**config.mk**
```make
export PLATFORM = ihp-sg13g2
export DESIGN_NAME = bit_serializer
export DESIGN_NICKNAME = d
export VERILOG_FILES = /design/src/rtl/bit_serial_pkg.sv /design/src/rtl/ser_pend_buf.sv /design/src/rtl/bit_serializer.sv
export SDC_FILE = /design/constraint.sdc
export NUM_CORES = 1
export LEC_CHECK = 0
export ABC_AREA = 0
export BUFFER_PORTS_ARGS = -buffer_cell sg13g2_buf_4
export CORE_MARGIN = 25
export CORE_UTILIZATION = 59
export CTS_CLUSTER_DIAMETER = 30
export CTS_CLUSTER_SIZE = 4
export DETAILED_ROUTE_END_ITERATION = 10
export GPL_TIMING_DRIVEN = 0
export HOLD_SLACK_MARGIN = 0.05
export PLACE_DENSITY = 0.81
export SLEW_MARGIN = 20
export SYNTH_ARGS = -nofsm -noshare
export SYNTH_HDL_FRONTEND = slang
export SYNTH_SLANG_ARGS = --single-unit
export TNS_END_PERCENT = 5
```
**constraint.sdc**
```tcl
create_clock -name clk -period 1.75 [get_ports clk]
set_input_delay 0.0875 -clock clk [delete_from_list [all_inputs] [get_ports clk]]
set_output_delay 0.0875 -clock clk [all_outputs]
set_load 0.1 [all_outputs]
```
**src/rtl/bit_serial_pkg.sv**
```systemverilog
// Shared widths, state type and length decoding for the bit serializer.
package bit_serial_pkg;

  localparam int unsigned WORD_W = 8;
  localparam int unsigned CNT_W  = $clog2(WORD_W + 1);

  typedef enum logic {IDLE, SHIFT} ser_state_e;

  // 0 selects a full word; anything above WORD_W is clamped to a full word.
  function automatic logic [CNT_W-1:0] eff_len(input logic [CNT_W-1:0] num_bits);
    logic [CNT_W-1:0] len;
    len = num_bits;
    if (num_bits == '0 || num_bits > CNT_W'(WORD_W)) len = CNT_W'(WORD_W);
    return len;
  endfunction

endpackage

```
**src/rtl/ser_pend_buf.sv**
```systemverilog
// One-entry holding register for a word accepted while the shifter is busy.
module ser_pend_buf
  import bit_serial_pkg::*;
(
  input  logic              clk,
  input  logic              rst_n,
  input  logic              load,
  input  logic              pop,
  input  logic [WORD_W-1:0] load_word,
  input  logic [CNT_W-1:0]  load_len,
  output logic [WORD_W-1:0] pend_word,
  output logic [CNT_W-1:0]  pend_len,
  output logic              pend_vld
);

  always_ff @(posedge clk or negedge rst_n) begin
    if (!rst_n) begin
      pend_word <= '0;
      pend_len  <= '0;
      pend_vld  <= 1'b0;
    end else if (load) begin
      pend_word <= load_word;
      pend_len  <= load_len;
      pend_vld  <= 1'b1;
    end else if (pop) begin
      pend_vld  <= 1'b0;
    end
  end

endmodule

```
**src/rtl/bit_serializer.sv**
```systemverilog
// Parallel-to-serial front end: accepts words over valid/ready and emits them
// MSB-first, one bit per clock, with a one-word buffer for bubble-free streaming.
module bit_serializer
  import bit_serial_pkg::*;
(
  input  logic              clk,
  input  logic              rst_n,
  input  logic [WORD_W-1:0] word_in,
  input  logic [CNT_W-1:0]  num_bits,
  input  logic              word_vld,
  output logic              word_rdy,
  output logic              in_bit,
  output logic              bit_vld,
  output logic              word_done,
  output logic              busy
);

  ser_state_e        state;
  logic [WORD_W-1:0] shreg;
  logic [CNT_W-1:0]  cnt;

  logic [WORD_W-1:0] pend_word;
  logic [CNT_W-1:0]  pend_len;
  logic              pend_vld;

  logic              xfer;
  logic              last;
  logic              use_pend;
  logic              do_load;
  logic              pend_load;
  logic [WORD_W-1:0] load_word;
  logic [CNT_W-1:0]  load_len;
  logic [WORD_W-1:0] aligned;

  assign word_rdy = !pend_vld;
  assign xfer     = word_vld & word_rdy;
  assign busy     = (state == SHIFT) | pend_vld;

  // cnt counts bits still to emit after the one on in_bit; zero in SHIFT means
  // the final bit is showing, so the next word (pending first) loads this edge.
  always_comb begin
    last      = 1'b0;
    use_pend  = 1'b0;
    do_load   = 1'b0;
    pend_load = 1'b0;
    load_word = word_in;
    load_len  = eff_len(num_bits);
    aligned   = '0;

    last      = (state == SHIFT) && (cnt == '0);
    use_pend  = last && pend_vld;
    do_load   = ((state == IDLE) && xfer) || (last && (pend_vld || xfer));
    pend_load = xfer && (state == SHIFT) && !last;
    if (use_pend) begin
      load_word = pend_word;
      load_len  = pend_len;
    end
    aligned = load_word << (CNT_W'(WORD_W) - load_len);
  end

  ser_pend_buf u_pend (
    .clk       (clk),
    .rst_n     (rst_n),
    .load      (pend_load),
    .pop       (use_pend),
    .load_word (word_in),
    .load_len  (eff_len(num_bits)),
    .pend_word (pend_word),
    .pend_len  (pend_len),
    .pend_vld  (pend_vld)
  );

  always_ff @(posedge clk or negedge rst_n) begin
    if (!rst_n) begin
      state     <= IDLE;
      shreg     <= '0;
      cnt       <= '0;
      in_bit    <= 1'b0;
      bit_vld   <= 1'b0;
      word_done <= 1'b0;
    end else if (do_load) begin
      state     <= SHIFT;
      in_bit    <= aligned[WORD_W-1];
      shreg     <= aligned << 1;
      cnt       <= load_len - CNT_W'(1);
      bit_vld   <= 1'b1;
      word_done <= (load_len == CNT_W'(1));
    end else if ((state == SHIFT) && (cnt != '0)) begin
      in_bit    <= shreg[WORD_W-1];
      shreg     <= shreg << 1;
      cnt       <= cnt - CNT_W'(1);
      bit_vld   <= 1'b1;
      word_done <= (cnt == CNT_W'(1));
    end else begin
      state     <= IDLE;
      in_bit    <= 1'b0;
      bit_vld   <= 1'b0;
      word_done <= 1'b0;
    end
  end

endmodule

```
==> metrics.md, run 1 <==
| Metric | Value |
|---|---|
| Status | `finished, final reports clean` |
| Final Util | `0.714` |
| Grt Metal4 use | `0` |
| Root Buffer | `buf_4` |
| CP Capture Type | `flip-flop` |
| Clk sink count | `28` |
| Placed Cells | `256` |
| Busiest grt layer | `Metal2` |
| Critical Path AT | `1.70 ns` |
| H-tree Lvls | `2` |
| DRT antenna net count | `0` |
| Tap cell count | `0` |
| RSZ-0062 raised after global routing | `no` |
| DRC viols | `0` |
| Row cnt | `19` |
| Mean Syn Cell Area | `15.3 um^2` |
| Area Overhead vs Synth | `13.4%` |
| Yosys cell types | `33` |
| Num ports | `20` |
| Post-DP HPWL | `5340 um` |
| CTS tree | `built` |
| Synth warnings | `1` |
| Gp weighted congestion | `0.480` |
| Total global-route track usage | `0.0607` |
| Cell Pwr Density | `720 nW/um^2` |
| Clk slew on worst S/H paths | `0.05 ns` |
| Crit path required time | `1.82 ns` |
| Clock Latency Late Sink | `0.20 ns` |
| Max-fanout violation count | `0` |
| Metal2 global-route usage | `0.158` |
| Drt initial violations | `210` |
| First-pass GRT wire length | `10800 um` |
| Slew HR | `0.888` |
| Non-Filler Instances | `261` |
| Core ar. | `5410 um^2` |
| WHS | `0.0809 ns` |
| Crit Path Class | `flip-flop to flip-flop` |
| Final setup viols | `0` |
| Crit path max fanout | `8` |
| Pre-antenna DRT Iters | `4` |
| Die Y | `126 um` |
| Max cap viols | `0` |
| Startpoint types | `flip-flop` |
| Syn_nets | `238` |
| Vias in the first global route | `1749` |
| Share of layout cells above drive strength 1 | `0.161` |
| Die extent in x | `126 um` |
| Synth Cell Area | `3410 um^2` |
| Remaining global-route overflow | `0` |
| Sequential area share after synthesis | `0.402` |
| Synth top area share | `0.402` |
| Syn Inst Count | `223` |
| GR Metal3 Demand/Resource | `0.0927` |
| Clock Skew | `0.00816 ns` |
| Die footprint | `15900 um^2` |
| IO buf count | `18` |
| Total Routed Length | `6640 um` |
| TritonCTS buffer count | `5` |
| Clk buf depth | `2` |
| Layout Nets | `278` |
| Post-CTS Setup Inserts | `0` |
| Worst Tran Pin Value | `0.280 ns` |
| Final hold violations | `0` |
| Max VDD drop | `0.00825 V` |
| Top-count cell post-synth | `o21ai_1` |
| FF+latch count, synth | `28` |
| Synth top area cells | `dfrbpq_1, mux2_1, o21ai_1` |
| Final Power | `2.78 mW` |
| Crit share post-route | `0.931` |
| WL/cell | `25.5 um` |
| Diodes inserted | `0` |
| Setup_tns | `0 ns` |
| Synth area leader | `dfrbpq_1` |
| Class of the worst hold path | `input pin to flip-flop` |
| Largest net degree at the start of global routing | `9` |
| Initial antenna violation count | `0` |
| Commonest cells in the netlist | `o21ai_1, dfrbpq_1, nand2_1` |
| Initial Util | `0.630` |
| Tmin final | `1.63 ns` |
| Via count | `1747` |
| Max-slew violations | `0` |
| Achievable Freq | `0.614 GHz` |
| Lkg Pwr | `118 nW` |
| Drt via density | `6.69` |
| Ys flop type | `dfrbpq_1` |
[final cells by class]
type / instances / area [um^2]
Buffer: 11 / 120
Clock buffer: 5 / 72.6
Fill cell: 267 / 1550
Inverter: 11 / 59.9
Multi-Input combinational cell: 173 / 1870
Sequential cell: 28 / 1370
Timing Repair Buffer: 33 / 376
[power by group]
| part | total, mW | switching (mW) | internal [mW] |
|---|---|---|---|
| logic | 1.16 | 0.647 | 0.513 |
| registers | 1.39 | 0.147 | 1.24 |
| clock network | 0.236 | 0.130 | 0.106 |
[through the flow]
stage	instance area, um^2	setup slack [ns]
6_report	3860	0.122
5_1_grt	3860	0.0111
4_1_cts	3860	0.0206
3_5_place_dp	3780	-0.0811
3_3_place_gp	3670	0.312
2_1_floorplan	3410	0.452
[critical path, cell delays in order, from the launching register on]
cell and delay, ns:
dfrbpq_1 0.24, nor4_2 0.28, and2_1 0.16, buf_8 0.08
buf_2 0.13, mux2_2 0.26, and3_1 0.10, o21ai_1 0.12
nand4_1 0.13
[what timing repair did]
action,CTS,global route
setup endpoints to repair,4,6
endpoints found under the hold margin,0,0
pin swaps,0,0
resized for setup,2,3
hold buffers,0,0
[routing by layer]
layer | part of all wire | wire length, um
Metal2 | 0.51 | 3360
Metal3 | 0.43 | 2860
Metal4 | 0.063 | 419
Metal5 | 0 | 0
[cells in the final DEF (no fill, tap or decap), types with 3 or more instances in the layout]
cell / count
a21oi_1: 8
a22oi_1: 5
and2_1: 6
and3_1: 3
buf_1: 15
buf_2: 8
buf_4: 25
dfrbpq_1: 28
inv_1: 11
mux2_1: 24
nand2_1: 26
nand2b_1: 7
nand3_1: 9
nand4_1: 5
nor2_1: 12
nor2b_1: 4
nor3_1: 8
o21ai_1: 31
or2_1: 3
xnor2_1: 3
[worst paths after layout]
kind	from	end	slack [ns]	cells after the start
worst max-delay path	cnt[0]	shreg[5]	0.12	8
worst min-delay path	word_in[7]	u_pend.pend_word[7]	0.08	2
worst max register to register	cnt[0]	shreg[5]	0.12	8
worst min register to register	shreg[3]	shreg[4]	0.29	2
max in group asynchronous	rst_n	u_pend.pend_word[3]	0.87	4
min in group asynchronous	rst_n	u_pend.pend_vld	0.32	2
[flip-flops by register name, summed over array words and instances (netlist names)]
signal	flops
bit_vld	1
cnt	4
in_bit	1
shreg	7
state	1
u_pend.pend_len	4
u_pend.pend_vld	1
u_pend.pend_word	8
word_done	1
[logic make-up (layout without fill, tap and decap cells)]
| group | Yosys count | in the layout | share of synthesized area |
|---|---|---|---|
| and+or+nand+nor | 94 | 94 | 0.250 |
| AOI/OAI and AO/OA | 48 | 48 | 0.134 |
| DFF | 28 | 28 | 0.402 |
| muxes | 26 | 26 | 0.139 |
| buffers and inverters | 22 | 60 | 0.0527 |
| xor gates and xnor gates | 5 | 5 | 0.0213 |
(Power assumes the default switching activity.)
==> run 2, diff against run 1 <==
- BUFFER_PORTS_ARGS: -buffer_cell sg13g2_buf_4 -> default
- CORE_UTILIZATION: 59 -> 60
- DONT_BUFFER_PORTS: default -> 1
- PLACE_DENSITY: 0.81 -> 0.78
==> metrics.md, run 2 (same netlist as run 1, synthesis figures left out) <==
| Metric | Value |
|---|---|
| DRC viols | `0 (unchanged)` |
| Pre-antenna DRT Iters | `4 (unchanged)` |
| Drt initial violations | `165 (-21%)` |
| Commonest non-fill, non-tap cell in the layout | `o21ai_1` |
| Crit path required time | `1.83 ns (about the same)` |
| Largest register FFs | `8 (unchanged)` |
| Clock Skew | `0.00499 ns (-0.00317 ns)` |
| RSZ-0062 raised after global routing | `no` |
| # fillers | `251 (-6.0%)` |
| Final Power | `2.75 mW (-1.2%)` |
| Max-fanout violation count | `0 (unchanged)` |
| Area Overhead vs Synth | `10.9%` |
| Worst Tran Pin Value | `0.436 ns (+0.156 ns)` |
| Clk slew on worst S/H paths | `0.05 ns (about the same)` |
| WHS | `0.0784 ns (-0.00248 ns)` |
| Num ports | `20 (unchanged)` |
| Final hold violations | `0 (unchanged)` |
| Post-DP HPWL | `5140 um (-3.6%)` |
| Die Y | `125 um (-0.50%)` |
| Crit-path most repeated cell | `buf_2` |
| Pre-CTS setup slack | `-0.101 ns (-0.0197 ns)` |
| Most frequent cells in the layout | `o21ai_1, dfrbpq_1, nand2_1, mux2_1, buf_1` |
| Die extent in x | `125 um (-0.50%)` |
| Critical Path AT | `1.69 ns (about the same)` |
| H-tree Lvls | `2 (unchanged)` |
| Initial Util | `0.634 (+0.00404)` |
| WL/cell | `27.0 um (+6.2%)` |
| Total global-route track usage | `0.0589 (-0.00174)` |
| Max cap viols | `0 (unchanged)` |
| First-pass GRT wire length | `10500 um (-2.3%)` |
| Cell Pwr Density | `727 nW/um^2 (+0.99%)` |
| Lkg Pwr | `123 nW (+3.8%)` |
| Final Util | `0.703 (-0.0109)` |
| Via count | `1811 (+3.7%)` |
| Max VDD drop | `0.00521 V (-37%)` |
| Crit path max fanout | `8 (unchanged)` |
| Biggest register | `u_pend.pend_word` |
| Row cnt | `19 (unchanged)` |
| Setup ws final | `0.132 ns (+0.0107 ns)` |
| Initial antenna violation count | `0 (unchanged)` |
| Achievable Freq | `0.618 GHz (+0.66%)` |
| Share of layout cells above drive strength 1 | `0.0941 (-0.0668)` |
| TritonCTS buffer count | `5 (unchanged)` |
| Clock Latency Late Sink | `0.20 ns (about the same)` |
| Multi-input combinational cell area | `1870 um^2 (unchanged)` |
| Clk sink count | `28 (unchanged)` |
| Remaining global-route overflow | `0 (unchanged)` |
| Clk buf depth | `2 (unchanged)` |
| Drt via density | `7.10 (+6.1%)` |
| CTS tree | `built` |
| Top Registers | `u_pend.pend_word (8), shreg (7)` |
| Final setup viols | `0 (unchanged)` |
| Design area | `3780 um^2 (-2.2%)` |
| Vias in the first global route | `1701 (-2.7%)` |
| Tap cell count | `0 (unchanged)` |
| Slew HR | `0.826 (-0.0622)` |
| Crit Path Class | `flip-flop to flip-flop` |
| CP Capture Type | `flip-flop` |
| Die footprint | `15700 um^2 (-1.0%)` |
| DRT antenna net count | `0 (unchanged)` |
| Startpoint types | `flip-flop` |
| Diodes inserted | `0 (unchanged)` |
| Gp weighted congestion | `0.477 (-0.79%)` |
| Register-to-register setup slack | `0.13 ns (about the same)` |
| Tmin final | `1.62 ns (-0.0107 ns)` |
| Core ar. | `5380 um^2 (-0.64%)` |
| Highest-delay cell along the critical path | `dfrbpq_1` |
| Register area | `1370 um^2 (unchanged)` |
| Largest net degree at the start of global routing | `29 (+20)` |
| Crit share post-route | `0.924 (-0.00609)` |
| Layout Nets | `272 (-2.2%)` |
| Max-slew violations | `0 (unchanged)` |
| Placed inst area | `3490 um^2 (-7.7%)` |
| IO buf count | `0 (-18)` |
| Status | `finished, final reports clean` |
| Class of the worst hold path | `input pin to flip-flop` |
| CP cell instances | `buf_4 > buf_2 > and2_2 > and2_1 > buf_8 > buf_2 > buf_2 > buf_2 > nand3_1 > o21ai_1 > nand3_1 > nand4_1` |
| Root Buffer | `buf_4` |
| Total Routed Length | `6900 um (+3.8%)` |
| Slowest cell delay on critical path | `0.18 ns (-0.10 ns)` |
## run 2: cell count changes in the layout (fill, tap and decap cells not counted), sizes merged
| cell | delta |
|---|---|
| dlygate4sd3 | +10 |
| buf | -16 |
## run 2: final cells by class
type | count | area share
multi-input cells | 173 | 0.493
flip-flops and latches | 28 | 0.363
repair buffers | 27 | 0.0773
plain buffers | 11 | 0.0317
clock buffers | 5 | 0.0192
inverters | 11 | 0.0158
## run 2: final timing paths
| kind | startpoint | to | cells past startpoint |
|---|---|---|---|
| max in group asynchronous | rst_n | shreg[2] | 4 |
| setup reg to reg | state | shreg[5] | 12 |
| min in group asynchronous | rst_n | shreg[6] | 2 |
| hold reg to reg | shreg[3] | shreg[4] | 2 |
| hold / removal | num_bits[2] | u_pend.pend_len[2] | 2 |
| setup / recovery | state | shreg[5] | 12 |
## run 2: worst max-delay path: cells and delay by family, from the launching register on
family | cells | cell delay [ns]
buffers and inverters | 6 | 0.66
AOI/OAI and AO/OA | 1 | 0.09
and+or+nand+nor | 5 | 0.56
DFF | 1 | 0.18
## run 2: repair_timing
item | 4_1_cts | 5_1_grt
setup endpoints to repair | 5 | 9
setup buffers | 0 | 1
cloned | 0 | 0
pin swaps | 0 | 1
hold buffers | 10 | 0
gates resized for setup | 2 | 3
hold endpoints to repair | 37 | 0
## run 2: through the flow
step / TNS (ns) / std cells
finish: 0 / 255
detailed placement: -0.268 / 234
global placement: 0 / 223
CTS: 0 / 249
global route: 0 / 255
floorplan: 0 / 223
## run 2: metal layers
metal / share of wire / global-route usage / wire [um] / vias to the layer above
Metal1: - / - / - / 869
Metal2: 0.48 / 0.155 / 3290 / 843
Metal3: 0.42 / 0.0860 / 2910 / 99
Metal4: 0.10 / 0.00324 / 691 / 0
Metal5: 0 / 0 / 0 / -
## run 2: power breakdown
group	switching (mW)	internal [mW]
logic	0.572	0.482
clock network	0.131	0.106
registers	0.218	1.24
==> run 3, diff against run 2 <==
- HOLD_SLACK_MARGIN: 0.05 -> default
- clock period: 1.75 -> 1.7 ns (I/O delays scaled with it)
==> metrics.md, run 3 (same netlist as run 1, synthesis figures left out) <==
| Metric | Value |
|---|---|
| Status | `finished, final reports clean` |
| Register-to-register setup slack | `0.13 ns (about the same)` |
| Via count | `1767 (-2.4%)` |
| Most frequent cells in the layout | `o21ai_1, dfrbpq_1, nand2_1, mux2_1, buf_1` |
| Net switching power figure | `0.951 mW (+3.2%)` |
| Reg-to-reg critical path startpoint | `state` |
| Class of the worst hold path | `input pin to flip-flop` |
| Worst R2R Path Depth | `10 (-2)` |
| CP Capture Type | `flip-flop` |
| Core ar. | `5380 um^2 (unchanged)` |
| DRC viols | `0 (unchanged)` |
| Diodes inserted | `0 (unchanged)` |
| Critical path depth in cells | `10 (-2)` |
| Clk sink count | `28 (unchanged)` |
| Largest register FFs | `8 (unchanged)` |
| Crit Path Class | `flip-flop to flip-flop` |
| Final Power | `2.83 mW (+3.0%)` |
| Metal4 Wirelength | `543 um (-21%)` |
| GR Metal3 Demand/Resource | `0.0853 (-0.000679)` |
| Share of layout cells above drive strength 1 | `0.0968 (+0.00266)` |
| Critical path's top delay family | `multiplexers` |
| Setup ws final | `0.126 ns (-0.00589 ns)` |
| Metal3 routed WL | `2820 um (-3.2%)` |
| Pre-CTS setup slack | `-0.151 ns (-0.0500 ns)` |
| H-tree Lvls | `2 (unchanged)` |
| Busiest grt layer | `Metal2` |
| CP endpoint | `shreg[6]` |
| Biggest register | `u_pend.pend_word` |
| Die footprint | `15700 um^2 (unchanged)` |
| Slew HR | `0.826 (about the same)` |
| CP cell instances | `buf_4 > buf_2 > and2_2 > and2_1 > buf_8 > buf_4 > mux2_2 > mux2_1 > mux2_1 > a21o_1` |
| Slowest cell delay on critical path | `0.23 ns (+0.05 ns)` |
| Worst Tran Pin Value | `0.435 ns (-0.000367 ns)` |
| RSZ-0062 raised after global routing | `no` |
| Startpoint types | `flip-flop` |
| WL/cell | `27.1 um (+0.12%)` |
| Achievable Freq | `0.635 GHz (+2.8%)` |
| Crit path required time | `1.78 ns (-0.05 ns)` |
| Grt Metal4 use | `0.00324 (unchanged)` |
| Row cnt | `19 (unchanged)` |
| Num ports | `20 (unchanged)` |
| Highest-delay cell along the critical path | `mux2_2` |
| Vias in the first global route | `1671 (-1.8%)` |
| Metal2 global-route usage | `0.154 (-0.00118)` |
| Cell Pwr Density | `768 nW/um^2 (+5.6%)` |
| Initial Util | `0.634 (unchanged)` |
| Layout Nets | `265 (-2.6%)` |
| First-pass GRT wire length | `10500 um (-0.75%)` |
| Clock Skew | `0.00521 ns (+0.000223 ns)` |
| Placed inst area | `3490 um^2 (unchanged)` |
| Critical Path AT | `1.66 ns (-0.03 ns)` |
| Comb power frac | `0.384 (about the same)` |
| Crit path max fanout | `8 (unchanged)` |
| Clk buf depth | `2 (unchanged)` |
| Clock share of power | `0.086 (about the same)` |
| Crit share post-route | `0.926 (+0.00124)` |
| Area Overhead vs Synth | `8.14%` |
| TritonCTS buffer count | `5 (unchanged)` |
| Seq pwr share | `0.530 (about the same)` |
| Pre-antenna DRT Iters | `4 (unchanged)` |
| Metal2 WL | `3350 um (+1.8%)` |
| Largest net degree at the start of global routing | `16 (-45%)` |
| Post-DP HPWL | `5140 um (unchanged)` |
| Max cap viols | `0 (unchanged)` |
| Worst r2r dst | `shreg[6]` |
| Max-slew violations | `0 (unchanged)` |
| Drt initial violations | `125 (-24%)` |
| Max-fanout violation count | `0 (unchanged)` |
| Worst Setup SP | `state` |
| Int Pwr | `1.88 mW (+2.8%)` |
| Drt via density | `7.13 (+0.32%)` |
| Gp weighted congestion | `0.477 (unchanged)` |
| Clock Latency Late Sink | `0.20 ns (about the same)` |
| Crit path buf inv count | `4 (-2)` |
| Die Y | `125 um (unchanged)` |
| DRT antenna net count | `0 (unchanged)` |
| Total global-route track usage | `0.0585 (-0.000449)` |
| Initial antenna violation count | `0 (unchanged)` |
| Switching Fraction | `0.336 (+0.000872)` |
| Final setup viols | `0 (unchanged)` |
| IO buf count | `0 (unchanged)` |
| Max VDD drop | `0.00541 V (+3.7%)` |
| Tap cell count | `0 (unchanged)` |
| CTS tree | `built` |
| Design area | `3690 um^2 (-2.5%)` |
| Total Routed Length | `6710 um (-2.6%)` |
| Tmin final | `1.57 ns (-0.0441 ns)` |
| Final hold violations | `0 (unchanged)` |
| Top Registers | `u_pend.pend_word (8), shreg (7)` |
| Commonest non-fill, non-tap cell in the layout | `o21ai_1` |
| Remaining global-route overflow | `0 (unchanged)` |
| Die extent in x | `125 um (unchanged)` |
| Root Buffer | `buf_4` |
| Lkg Pwr | `125 nW (+1.8%)` |
| Clk slew on worst S/H paths | `0.05 ns (about the same)` |
## run 3: cell count changes in the layout (fill, tap and decap cells not counted)
cell / change
buf_1: -1
buf_4: +2
dlygate4sd3_1: -6
buf_2: -2
## run 3: final cells by class
| type | count | area, um^2 |
|---|---|---|
| multi-input combinational | 173 | 1870 |
| fill | 265 | 1690 |
| sequential | 28 | 1370 |
| timing repair buffer | 20 | 198 |
| buffer | 11 | 120 |
| clock buffer | 5 | 72.6 |
| inverter | 11 | 59.9 |
## run 3: layer usage
metal | up-vias | share of wire
Metal5 | - | 0
Metal4 | 0 | 0.081
Metal3 | 82 | 0.42
Metal1 | 854 | -
Metal2 | 831 | 0.50
## run 3: stage by stage
stage | std cells | setup TNS, ns | util | hold slack (ns)
detailed placement | 234 | -0.540 | 0.649 | 0.195
global placement | 223 | 0 | 0.634 | 0.195
global route | 248 | 0 | 0.686 | 0.00304
finish | 248 | 0 | 0.686 | 0.0143
CTS | 241 | 0 | 0.670 | 0.00714
floorplan | 223 | 0 | - | 0.182
## run 3: repair_timing
item	CTS	global route
pin swaps	0	1
hold buffers	2	2
hold endpoints to repair	15	2
setup buffers	0	1
resized for setup	3	4
endpoints found under the setup margin	7	11
## run 3: worst min path at each step
stage	startpoint	to	cells after the start
floorplan	rst_n	bit_vld	0
global placement	rst_n	u_pend.pend_word[5]	0
detailed placement	rst_n	u_pend.pend_word[4]	0
CTS	word_in[7]	u_pend.pend_word[7]	1
global route	word_in[1]	u_pend.pend_word[1]	1
finish	word_in[6]	u_pend.pend_word[6]	1
## run 3: power groups by stage
stage / clock network [mW] / logic (mW) / registers, mW
CTS: 0.248 / 1.06 / 1.50
global route: 0.277 / 1.19 / 1.52
floorplan: 0 / 0.817 / 1.47
global placement: 0 / 0.953 / 1.50
detailed placement: 0 / 1.03 / 1.51
finish: 0.244 / 1.09 / 1.50
